<file path="src/rtl/counter_stream_gen_if.sv">
// Valid/ready stream carrying counter words tagged with slice/counter indices and a last flag.
interface counter_stream_gen_if #(
  parameter int unsigned DATA_W = 32,
  parameter int unsigned SW     = 2,
  parameter int unsigned CW     = 4
);
  logic              valid;
  logic              ready;
  logic [DATA_W-1:0] data;
  logic [SW-1:0]     slice_idx;
  logic [CW-1:0]     counter_idx;
  logic              last;

  modport master (output valid, data, slice_idx, counter_idx, last, input ready);
  modport slave  (input valid, data, slice_idx, counter_idx, last, output ready);
endinterface

</file>
<file path="src/rtl/counter_stream_gen.sv">
// Streams NUM_SLICE x NUM_COUNTER counter words per run (random, incrementing or constant),
// tagging each with its slice/counter position and a last flag.
module counter_stream_gen #(
  parameter int unsigned NUM_COUNTER = 10,
  parameter int unsigned NUM_SLICE   = 2,
  parameter int unsigned DATA_W      = 32,
  parameter int unsigned MAX_VAL     = 100,
  parameter logic [31:0] SEED        = 32'hACE12468
) (
  input  logic                      clk,
  input  logic                      rst,
  input  logic                      start_i,
  input  logic [1:0]                mode_i,
  input  logic [DATA_W-1:0]         const_val_i,
  counter_stream_gen_if.master      out_if,
  output logic                      busy_o,
  output logic                      done_o
);

  localparam int unsigned SW       = $clog2(NUM_SLICE + 1);
  localparam int unsigned CW       = $clog2(NUM_COUNTER + 1);
  localparam int unsigned Total    = NUM_SLICE * NUM_COUNTER;
  localparam int unsigned GW       = $clog2(Total + 1);
  localparam logic [31:0] LfsrMask = 32'h80200003;

  typedef enum logic [1:0] {StIdle, StLoad, StSend, StDone} state_e;

  state_e            state_q, state_d;
  logic [31:0]       lfsr_q, lfsr_d, lfsr_step, rnd_val;
  logic [1:0]        mode_q, mode_d;
  logic [DATA_W-1:0] const_q, const_d, data_q, data_d;
  logic [SW-1:0]     slice_q, slice_d;
  logic [CW-1:0]     cidx_q, cidx_d;
  logic [GW-1:0]     g_q, g_d;
  logic              last_q, last_d;
  logic              load_word;

  always_comb begin
    lfsr_step = {1'b0, lfsr_q[31:1]} ^ (lfsr_q[0] ? LfsrMask : 32'd0);
    rnd_val   = (lfsr_step % MAX_VAL) + 32'd1;
    state_d   = state_q;
    lfsr_d    = lfsr_q;
    mode_d    = mode_q;
    const_d   = const_q;
    data_d    = data_q;
    slice_d   = slice_q;
    cidx_d    = cidx_q;
    g_d       = g_q;
    last_d    = last_q;
    load_word = 1'b0;

    case (state_q)
      StIdle: begin
        if (start_i) begin
          mode_d  = mode_i;
          const_d = const_val_i;
          slice_d = '0;
          cidx_d  = '0;
          g_d     = '0;
          state_d = StLoad;
        end
      end
      StLoad: begin
        load_word = 1'b1;
        state_d   = StSend;
      end
      StSend: begin
        // Out_Valid is always high here, so ready alone completes the handshake.
        if (out_if.ready) begin
          if (last_q) begin
            state_d = StDone;
          end else begin
            load_word = 1'b1;
            g_d       = g_q + GW'(1);
            if (cidx_q == CW'(NUM_COUNTER - 1)) begin
              cidx_d  = '0;
              slice_d = slice_q + SW'(1);
            end else begin
              cidx_d  = cidx_q + CW'(1);
            end
          end
        end
      end
      StDone:  state_d = StIdle;
      default: state_d = StIdle;
    endcase

    // Register the word addressed by the next-state indices.
    if (load_word) begin
      if (mode_q == 2'd0) lfsr_d = lfsr_step;
      case (mode_q)
        2'd0:    data_d = rnd_val[DATA_W-1:0];
        2'd1:    data_d = DATA_W'(32'(g_d) + 32'd1);
        2'd2:    data_d = const_q;
        default: data_d = '0;
      endcase
      last_d = (32'(g_d) == Total - 1);
    end
  end

  always_ff @(posedge clk or posedge rst) begin
    if (rst) begin
      state_q <= StIdle;
      lfsr_q  <= SEED;
      mode_q  <= '0;
      const_q <= '0;
      data_q  <= '0;
      slice_q <= '0;
      cidx_q  <= '0;
      g_q     <= '0;
      last_q  <= 1'b0;
    end else begin
      state_q <= state_d;
      lfsr_q  <= lfsr_d;
      mode_q  <= mode_d;
      const_q <= const_d;
      data_q  <= data_d;
      slice_q <= slice_d;
      cidx_q  <= cidx_d;
      g_q     <= g_d;
      last_q  <= last_d;
    end
  end

  always_comb begin
    out_if.valid       = (state_q == StSend);
    out_if.data        = out_if.valid ? data_q : '0;
    out_if.slice_idx   = out_if.valid ? slice_q : '0;
    out_if.counter_idx = out_if.valid ? cidx_q : '0;
    out_if.last        = out_if.valid & last_q;
    busy_o             = (state_q == StLoad) || (state_q == StSend);
    done_o             = (state_q == StDone);
  end

endmodule

</file>
<file path="src/flat_wrapper.sv">
// flat-port wrapper written by rule: the top's interface ports become plain ports
module counter_stream_gen_flat 
#(
  parameter int unsigned NUM_COUNTER = 10,
  parameter int unsigned NUM_SLICE   = 2,
  parameter int unsigned DATA_W      = 32,
  parameter int unsigned MAX_VAL     = 100,
  parameter logic [31:0] SEED        = 32'hACE12468
)
  (clk, rst, start_i, mode_i, const_val_i, busy_o, done_o, out_if_valid, out_if_data, out_if_slice_idx, out_if_counter_idx, out_if_last, out_if_ready);
  counter_stream_gen_if #(.DATA_W(DATA_W), .SW(2), .CW(4)) out_if_i ();
  input  logic clk;
  input  logic rst;
  input  logic start_i;
  input  logic [1:0] mode_i;
  input  logic [DATA_W-1:0] const_val_i;
  output logic busy_o;
  output logic done_o;
  output wire logic [$bits(out_if_i.valid)-1:0] out_if_valid;
  output wire logic [$bits(out_if_i.data)-1:0] out_if_data;
  output wire logic [$bits(out_if_i.slice_idx)-1:0] out_if_slice_idx;
  output wire logic [$bits(out_if_i.counter_idx)-1:0] out_if_counter_idx;
  output wire logic [$bits(out_if_i.last)-1:0] out_if_last;
  input wire logic [$bits(out_if_i.ready)-1:0] out_if_ready;
  assign out_if_valid = out_if_i.valid;
  assign out_if_data = out_if_i.data;
  assign out_if_slice_idx = out_if_i.slice_idx;
  assign out_if_counter_idx = out_if_i.counter_idx;
  assign out_if_last = out_if_i.last;
  assign out_if_i.ready = out_if_ready;
  counter_stream_gen #(.NUM_COUNTER(NUM_COUNTER), .NUM_SLICE(NUM_SLICE), .DATA_W(DATA_W), .MAX_VAL(MAX_VAL), .SEED(SEED)) u_core (.clk(clk), .rst(rst), .start_i(start_i), .mode_i(mode_i), .const_val_i(const_val_i), .out_if(out_if_i), .busy_o(busy_o), .done_o(done_o));
endmodule
</file>
<file path="config.mk">
export PLATFORM = ihp-sg13g2
export DESIGN_NAME = counter_stream_gen_flat
export DESIGN_NICKNAME = d
export VERILOG_FILES = /design/src/rtl/counter_stream_gen_if.sv /design/src/rtl/counter_stream_gen.sv /design/src/flat_wrapper.sv
export SDC_FILE = /design/constraint.sdc
export NUM_CORES = 1
export LEC_CHECK = 0
export BUFFER_PORTS_ARGS = -buffer_cell sg13g2_buf_2
export CAP_MARGIN = 20
export CORE_ASPECT_RATIO = 0.7
export CORE_MARGIN = 20
export CORE_UTILIZATION = 35
export CTS_BUF_LIST = sg13g2_buf_8
export DETAILED_ROUTE_END_ITERATION = 10
export PLACE_DENSITY = 0.51
export SETUP_SLACK_MARGIN = 0.4
export SYNTH_ARGS = -nofsm -noshare
export SYNTH_HDL_FRONTEND = slang
export SYNTH_SLANG_ARGS = --single-unit
</file>
<file path="constraint.sdc">
create_clock -name clk -period 17.9 [get_ports clk]
set_input_delay 0.895 -clock clk [delete_from_list [all_inputs] [get_ports clk]]
set_output_delay 0.895 -clock clk [all_outputs]
set_load 0.02 [all_outputs]
</file>
### After elaboration in Yosys (flattened, before gate mapping)

Cells that the tools add are included.

* register bits: 112
* bits in latches: 0
* RAM bits: 0
* ROM bits: 0
* logic and storage cells: 64
* memories kept: 0

* add/subtract/negate cells: 5
* $mul: 0
* divide/modulo/power cells: 1
* $lt $le $gt $ge: 0
* equal/unequal tests: 12
* shift operators: 0
* mux-type cells: 26
* bitwise logic cells: 2
* reduce and logical (&&, ||, !) cells: 9

Operator list (count)
* one-hot mux 32 bit (3 select lines): 1
* 2-to-1 mux 32 bit: 2
* adder 32 x 1 -> 32 bit (second input constant): 1
* modulo 32 x 7 -> 32 bit (second input constant): 1
* bitwise XOR 31 x 32 -> 32 bit: 1
* 2-to-1 mux 4 bit: 5
* 2-to-1 mux 2 bit: 8
* 2-to-1 mux 5 bit: 3
* one-hot mux 5 bit (2 select lines): 1
* one-hot mux 2 bit (4 select lines): 1
* one-hot mux 4 bit (2 select lines): 1
* adder 5 x 1 -> 6 bit (second input constant): 1
* equality test 2 bit (second input constant): 3
* inequality test 2 x 1 -> 1 bit (second input constant): 3
* adder 5 x 1 -> 5 bit (second input constant): 1
* equality test 5 bit (second input constant): 1
* AND reduction 5 bit: 1
* adder 4 x 1 -> 4 bit (second input constant): 1
* equality test 2 x 1 -> 1 bit (second input constant): 2
* equality test 4 bit (second input constant): 1
* logical NOT 2 bit: 2
* inequality test 2 bit (second input constant): 2
* one-hot mux 2 bit (2 select lines): 1
* AND reduction 2 bit: 2
* 8 further kinds: 9

### Longest topological paths before layout

Gate-level depths: netlist (run 1).

* depth in word-level cells: 6
* depth in mapped cells: 99
* mapped depth without buffers: 56

### Worst setup path after synthesis (run 1)

Ideal clock, no wire load.

* path kind: reg2reg
* start: register u_core.lfsr_q[29]
* end: register u_core.data_q[5]
* library setup time: 129 ps
* arrival: 10371 ps
* data required time: 17771 ps
* path slack: 7400 ps
* stages on the path, launching flop included: 96
* path buffers: 39
* period minus slack after synthesis: 10500 ps
* cells stage by stage: dfrbpq_1 buf_8 nor2b_1 buf_4 mux2_1 a221oi_1 buf_1 inv_1 mux2_1 buf_4 nor3_1 a221oi_1 buf_4 nor3_2 buf_8 mux2_2 buf_8 a221oi_1 (+60 left out) buf_4 a221oi_1 buf_4 a221oi_1 buf_4 or3_1 buf_4 mux2_1 or3_1 buf_2 a21oi_1 o21ai_1 buf_4 nand3b_1 a221oi_1 xnor2_1 nand2_1 a22oi_1

* longest elaborated chain between the ends: 4

RTL lines
* start: declaration: line counter_stream_gen.sv:29 `logic [31:0] lfsr_q, lfsr_d, lfsr_step, rnd_val;`
* start signal: assignment: line counter_stream_gen.sv:114 `lfsr_q <= lfsr_d;`
* bitwise XOR 31 x 32 -> 32 bit: line counter_stream_gen.sv:39 `lfsr_step = {1'b0, lfsr_q[31:1]} ^ (lfsr_q[0] ? LfsrMask : 32'd0);`
* modulo 32 x 7 -> 32 bit: line counter_stream_gen.sv:40 `rnd_val = (lfsr_step % MAX_VAL) + 32'd1;`
* adder 32 x 1 -> 32 bit: line counter_stream_gen.sv:40
* one-hot mux 32 bit (3 select lines): line counter_stream_gen.sv:91 `case (mode_q)`
* end signal: assignment: line counter_stream_gen.sv:117 `data_q <= data_d;`
* end: declaration: line counter_stream_gen.sv:31 `logic [DATA_W-1:0] const_q, const_d, data_q, data_d;`

No other way between the ends.
A chain may end at the register's enable or synchronous reset.

### Final worst setup path (run 1)

* start: register u_core.lfsr_q[0]
* end: register u_core.data_q[5]

* longest elaborated chain between the ends: 5

RTL lines (line)
* 2-to-1 mux 32 bit: counter_stream_gen.sv:39
* bitwise XOR 31 x 32 -> 32 bit: counter_stream_gen.sv:39
* modulo 32 x 7 -> 32 bit: counter_stream_gen.sv:40
* adder 32 x 1 -> 32 bit: counter_stream_gen.sv:40
* one-hot mux 32 bit (3 select lines): counter_stream_gen.sv:91

No other way between the ends.

==> summary.txt, run 1 <==
Run status
  • Run status: complete, but fails checks
  • Violated checks: fanout limit

Yosys
  • #FFs+latches synth: 112
  • Synthesized cell area: 23400 sq um
  • Register area share after synthesis: 0.2345
  • Synth Warn #: 1
  • Synthesized area per cell: 12.59 sq um
  • Yosys cell types: 42
  • Ys flop type: dfrbpq_1
  • Syn_nets: 1897
  • Post-Synthesis Cells: 1859

Routing
  • Metal3 WL post-DR: 26130 um
  • DR WL/cell: 27.59 um
  • Final ANT Viol Nets: 0
  • DR iter-0 viols: 707
  • Vias per cell: 7.058
  • DRC errors left: 0
  • TritonRoute pass-1 iters: 4
  • DRT Wirelength: 49090 um
  • Via count: 12560
  • Highest routed layer: Metal5
  • Detail Route Metal4 WL: 1063 um
  • WL Metal2: 21870 um

Place
  • Placer Congestion: 0.4948
  • Port bufs: 79
  • HPWL Detailed: 39760 um
  • Placed Instance Area: 21930 sq um

Timing
  • Achievable Freq: 0.07220 GHz
  • Worst hold margin: 282.2 ps
  • Slew Limit Fails: 0
  • Worst slew margin: 0.7697
  • Max-fanout violation count: 1
  • Fin Setup TNS: 0 ps
  • Clock skew: 6.835 ps
  • Minimum clock period: 13850 ps
  • Final Hold Vio Count: 0
  • Worst Tran Pin Value: 577.4 ps
  • RSZ-0062 raised after global routing: no
  • Endpoints failing setup: 0
  • Fin crit share: 0.7738

CTS
  • Number of buffers created by CTS: 17
  • Post-CTS setup buffer count: 0
  • Skew-Pair Late Insertion Delay: 240 ps
  • CTS Sinks: 112
  • H-tree depth: 4
  • Hold Buf Count CTS: 0
  • PostCTS Resize Cnt: 0
  • CTS tree: built
  • Root buffer cell: buf_8
  • Maximum clock insertion buffer count: 2
  • Clock-pin slew on the worst setup and hold paths: 40 ps

Die
  • Rows: 56
  • Tap cells: 0
  • Die Wd: 349.1 um
  • Num ports: 80
  • Die area: 89470 sq um
  • CORE AREA: 65330 sq um
  • Die Ht: 256.3 um
  • Starting density of the core: 0.3582

Job
  • Maxcap violations: 0

Layout
  • Area grow syn2layout: -4.582%
  • Ant diodes: 0
  • Final Cell Area: 22330 sq um
  • Share of cells above drive strength 1: 0.07982
  • Nets@finish: 1819
  • Fillers: 4394

Worst setup path
  • Crit path max-delay cell type: a221oi_1
  • Buf/Inv on CP: 6
  • Max incr delay on CP: 510 ps
  • Crit-path most repeated cell: a221oi_1
  • Worst reg2reg path endpoint: u_core.data_q[5]
  • Crit path max-delay family: compound AO/OA/AOI/OAI gates
  • CP endpoint kind: flip-flop
  • CP Launch Type: flip-flop
  • Crit path DAT: 13960 ps
  • FF-to-FF path depth: 62
  • CP max FO: 8
  • Worst r2r src: u_core.lfsr_q[0]
  • CP Class: reg -> reg
  • R2r setup slk: 4050 ps
  • WP data required: 18010 ps

Min path
  • Hold Path Class: reg -> reg
  • Hold Path Sink: u_core.lfsr_q[20]
  • Worst Hold Depth: 1
  • Worst hold start: u_core.lfsr_q[21]

Global routing
  • Vias in the first global route: 13050
  • Grt total ovfl: 0
  • Antenna violations before repair: 0
  • First-pass GRT wire length: 79460 um
  • Total GRT Usage: 0.07055
  • Pin count of the biggest net entering global routing: 17
[layout make-up]
cell class | instances | area (sq um) | share of cell area
Multi-Input combinational cell | 1385 | 14500 | 0.6494
Timing Repair Buffer | 192 | 1537 | 0.06883
Sequential cell | 112 | 5487 | 0.2457
Inverter | 73 | 404.6 | 0.01812
Clock buffer | 17 | 401.0 | 0.01796
[through the flow]
| step | instances | setup slack, ps | util |
|---|---|---|---|
| after floorplan | 1859 | 7400 | - |
| after global placement | 1762 | 4611 | 0.3356 |
| after detailed placement | 1762 | 4388 | 0.3356 |
| after CTS | 1779 | 4390 | 0.3418 |
| after global routing | 1779 | 2766 | 0.3418 |
| final | 1779 | 4050 | 0.3418 |
[Yosys cell counts, types with 20 or more instances]
| cell | count | area [sq um] |
|---|---|---|
| nor3_1 | 48 | 435.5 |
| inv_1 | 71 | 386.5 |
| or3_1 | 24 | 304.8 |
| and2_1 | 101 | 916.3 |
| o21ai_1 | 166 | 1506 |
| buf_1 | 131 | 950.7 |
| nor2b_1 | 20 | 181.4 |
| nand2b_1 | 35 | 317.5 |
| nor2_1 | 112 | 812.9 |
| nand3_1 | 99 | 898.1 |
| or2_1 | 21 | 190.5 |
| dfrbpq_1 | 112 | 5487 |
| nand2_1 | 173 | 1256 |
| a22oi_1 | 49 | 531.6 |
| buf_2 | 87 | 789.3 |
| a21o_1 | 62 | 787.4 |
| nand4_1 | 36 | 391.9 |
| xnor2_1 | 20 | 290.3 |
| buf_4 | 47 | 682.2 |
| and3_1 | 35 | 444.5 |
| a21oi_1 | 106 | 961.6 |
| buf_8 | 23 | 542.5 |
| a221oi_1 | 89 | 1292 |
| mux2_1 | 79 | 1433 |
[sequential cells by signal, summed over array words and instances (netlist names)]
signal and cells:
u_core.state_q 2, u_core.g_q 5, u_core.last_q 1, u_core.slice_q 2
u_core.data_q 32, u_core.mode_q 2, u_core.const_q 32, u_core.lfsr_q 32
u_core.cidx_q 4
[layer usage]
metal,vias up,GRT usage
Metal1,6394,-
Metal2,5892,0.1454
Metal3,266,0.1368
Metal4,4,0.00009552
Metal5,-,0
[cell families after synthesis]
kind of cell           count (synthesis)  synth area share
flip-flops                           112            0.2345
XOR/XNOR                              26           0.01613
AND/OR/NAND/NOR                      792            0.3140
buffers and inverters                362            0.1459
multiplexers                          81           0.06374
AO/OA/AOI/OAI                        486            0.2257
[placed cells by master, fill, tap and decap left out, drive strengths merged, types with 18 or more instances in the layout]
cell    instances
or3            24
nor3           57
nand2b         36
nand3          99
dfrbpq        112
or2            21
o21ai         166
a21oi         118
and2          101
nand2         178
and3           40
nor2          117
a22oi          49
a21o           64
inv            73
nor4           18
buf           209
nor2b          20
xnor2          20
nand4          36
mux2           80
a221oi         89
[worst max-delay path by stage]
stage | from | end | cells past startpoint
after CTS | u_core.lfsr_q[0] | u_core.data_q[6] | 61
after global routing | u_core.lfsr_q[0] | u_core.data_q[6] | 61
after floorplan | u_core.lfsr_q[29] | u_core.data_q[5] | 95
final | u_core.lfsr_q[0] | u_core.data_q[5] | 62
after detailed placement | u_core.lfsr_q[0] | u_core.data_q[6] | 61
after global placement | u_core.lfsr_q[27] | u_core.data_q[5] | 61
Power of run 1 is left out: the tool's default activity adds up to more than one toggle a clock period on the data nets, which glitch-free logic cannot reach.
==> run 2, diff against run 1 <==
--- a/config.mk
+++ b/config.mk
@@ -5,6 +5,7 @@
 export SDC_FILE = /design/constraint.sdc
 export NUM_CORES = 1
 export LEC_CHECK = 0
+export ABC_AREA = 1
 export BUFFER_PORTS_ARGS = -buffer_cell sg13g2_buf_2
 export CAP_MARGIN = 20
 export CORE_ASPECT_RATIO = 0.7
@@ -12,7 +13,7 @@
 export CORE_UTILIZATION = 35
 export CTS_BUF_LIST = sg13g2_buf_8
 export DETAILED_ROUTE_END_ITERATION = 10
-export PLACE_DENSITY = 0.51
+export PLACE_DENSITY = 0.53
 export SETUP_SLACK_MARGIN = 0.4
 export SYNTH_ARGS = -nofsm -noshare
 export SYNTH_HDL_FRONTEND = slang
==> constraint.sdc (replaced) <==
create_clock -name clk -period 13.3 [get_ports clk]
set_input_delay 0.665 -clock clk [delete_from_list [all_inputs] [get_ports clk]]
set_output_delay 0.665 -clock clk [all_outputs]
set_load 0.02 [all_outputs]
==> run 2 against run 1 <==
  * The run still ends with fanout limit unresolved
  * Register-to-register slack worse by 2400 ps
  * Sequential share of layout area is 11 points higher
  * Utilization grew 6.4 points
  * Critical path depth rose by 77
  * Die area is 36% lower
  * Hold slack better by 1.1 ps
  * Count of clock-buffer cells in the layout unchanged
  * Via count fell by 46%
  * Design area fell by 30%
==> summary.txt, run 2 <==
Routing
  • DRC errors left: 0
  • DR iter-0 viols: 185
  • Detail Route Metal4 WL: 136 um
  • Vias per cell: 5.442
  • WL Metal2: 12100 um
  • Metal3 WL post-DR: 12390 um
  • DR WL/cell: 19.87 um
  • Final ANT Viol Nets: 0
  • DRT Wirelength: 24630 um
  • Via count: 6748
  • TritonRoute pass-1 iters: 4

Yosys
  • #FFs+latches synth: 112
  • Synth area leaders: dfrbpq_1 40%, nand2_1 9.6%, nand3_1 7.0%
  • Post-synth top area share: 0.3982
  • Syn_nets: 1093
  • List of most frequent post-synthesis cells: 183 x nand2_1, 146 x inv_1, 112 x dfrbpq_1, 106 x nand3_1, 99 x nor2_1
  • Yosys cell types: 31
  • Count leader, synth: nand2_1
  • Synth Warn #: 1
  • Post-Synthesis Cells: 1055
  • Synthesized cell area: 13780 sq um
  • Area leader, netlist: dfrbpq_1
  • Synthesized area per cell: 13.06 sq um
  • Ys flop type: dfrbpq_1
  • Register area share after synthesis: 0.3982

Worst setup path
  • CP endpoint: u_core.data_q[6]
  • Crit path DAT: 11800 ps
  • Launch point of the worst path: u_core.lfsr_q[0]
  • R2r setup slk: 1610 ps
  • CP Class: reg -> reg
  • Worst r2r src: u_core.lfsr_q[0]
  • Crit path max-delay family: simple AND/OR/NAND/NOR gates
  • CP Launch Type: flip-flop
  • Max incr delay on CP: 210 ps
  • CP max FO: 7
  • Worst reg2reg path endpoint: u_core.data_q[6]
  • CP endpoint kind: flip-flop
  • WP data required: 13410 ps
  • FF-to-FF path depth: 139
  • CP Depth: 139
  • Crit path max-delay cell type: dfrbpq_2
  • Crit-path most repeated cell: nand2_2
  • Buf/Inv on CP: 10

Timing
  • Achievable Freq: 0.08556 GHz
  • Max-fanout violation count: 1
  • RSZ-0062 raised after global routing: no
  • Minimum clock period: 11690 ps
  • Endpoints failing setup: 0
  • Clock skew: 5.417 ps
  • Fin crit share: 0.8788
  • Worst slew margin: 0.7209
  • Fin Setup TNS: 0 ps
  • Final Hold Vio Count: 0
  • Worst Tran Pin Value: 699.7 ps
  • Slew Limit Fails: 0

CTS
  • Number of buffers created by CTS: 17
  • H-tree depth: 4
  • Root buffer cell: buf_8
  • Skew-Pair Late Insertion Delay: 230 ps
  • Clock-pin slew on the worst setup and hold paths: 40 ps
  • CTS tree: built
  • Maximum clock insertion buffer count: 2
  • CTS Sinks: 112

Place
  • Placed Cells: 1156
  • Placer Congestion: 0.5303
  • Placed Instance Area: 14620 sq um
  • Port bufs: 79
  • HPWL Detailed: 19490 um

Job
  • Maxcap violations: 0

Run status
  • Run status: complete, but fails checks
  • Violated checks: fanout limit

Die
  • Die Ht: 206.0 um
  • Tap cells: 0
  • Starting density of the core: 0.3583
  • Num ports: 80
  • Rows: 43
  • Die area: 57100 sq um
  • CORE AREA: 38460 sq um
  • Die Wd: 277.2 um

Layout
  • Final Cell Area: 15610 sq um
  • Fillers: 2519
  • Ant diodes: 0
  • Area grow syn2layout: 13.29%
  • Share of cells above drive strength 1: 0.1927
  • Nets@finish: 1280
  • Commonest cells after routing, fill and taps aside: 162 x nand2_1, 145 x inv_1, 118 x buf_1
  • Commonest non-fill, non-tap cell in the layout: nand2_1
  • Top flop regs: u_core.const_q x32, u_core.data_q x32, u_core.lfsr_q x32
  • Post-route insts no fill: 1240

Global routing
  • Grt total ovfl: 0
  • First-pass GRT wire length: 39050 um
  • Antenna violations before repair: 0
  • Total GRT Usage: 0.05578
  • Pin count of the biggest net entering global routing: 17
  • Vias in the first global route: 6956

Min path
  • Hold Path Class: reg -> reg
run 2: cell types whose count changed after synthesis, sizes merged, moves of 43 or more:
cell,previous run,this run
a21oi,118,38
a21o,64,2
inv,73,151
mux2,80,33
nand2,178,260
and2,101,5
o21ai,166,77
a221oi,89,6
buf,289,29
nor3,57,14
run 2: metal layers:
| layer | GRT usage | up-vias | share of wire |
|---|---|---|---|
| Metal5 | 0 | - | 0 |
| Metal4 | 0 | 0 | 0.0055 |
| Metal3 | 0.1076 | 29 | 0.50 |
| Metal2 | 0.1158 | 2895 | 0.49 |
| Metal1 | - | 3824 | - |
run 2: cell families (layout without fill, tap and decap cells):
kind of cell,Yosys count,after routing,share of synthesized area
AOI/OAI and AO/OA,130,130,0.09057
xor gates and xnor gates,33,33,0.03476
buffers and inverters,180,365,0.07874
DFF,112,112,0.3982
muxes,33,33,0.04345
and+or+nand+nor,567,567,0.3543
run 2: final cells by class:
cell class / count / area, sq um / area share
Sequential cell: 112 / 5494 / 0.3519
Multi-Input combinational cell: 763 / 7307 / 0.4680
Timing Repair Buffer: 197 / 1573 / 0.1008
Clock buffer: 17 / 401.0 / 0.02569
Inverter: 151 / 836.4 / 0.05358
run 2: worst min path at each step:
stage | from | endpoint | slack, ps | cells past startpoint
finish | u_core.cidx_q[3] | u_core.cidx_q[3] | 280 | 1
global route | u_core.lfsr_q[25] | u_core.lfsr_q[24] | 300 | 2
CTS | u_core.cidx_q[3] | u_core.cidx_q[3] | 290 | 1
detailed placement | u_core.cidx_q[3] | u_core.cidx_q[3] | 280 | 1
global placement | u_core.lfsr_q[25] | u_core.lfsr_q[24] | 270 | 2
floorplan | u_core.slice_q[1] | u_core.slice_q[1] | 260 | 1
run 2: stage by stage:
| stage | hold slack, ps | utilization | setup slack, ps |
|---|---|---|---|
| 2_1_floorplan | 261.5 | - | 3129 |
| 3_3_place_gp | 272.3 | 0.3800 | 1590 |
| 3_5_place_dp | 278.2 | 0.3800 | 1216 |
| 4_1_cts | 286.4 | 0.3904 | 1155 |
| 5_1_grt | 299.9 | 0.4059 | 266.5 |
| 6_report | 283.3 | 0.4059 | 1612 |
run 2: what timing repair did:
item | CTS | global route
setup buffers | 0 | 67
endpoints found under the setup margin | 0 | 5
hold buffers | 0 | 0
gates resized for setup | 0 | 30
Power of run 2 is left out for the same reason.
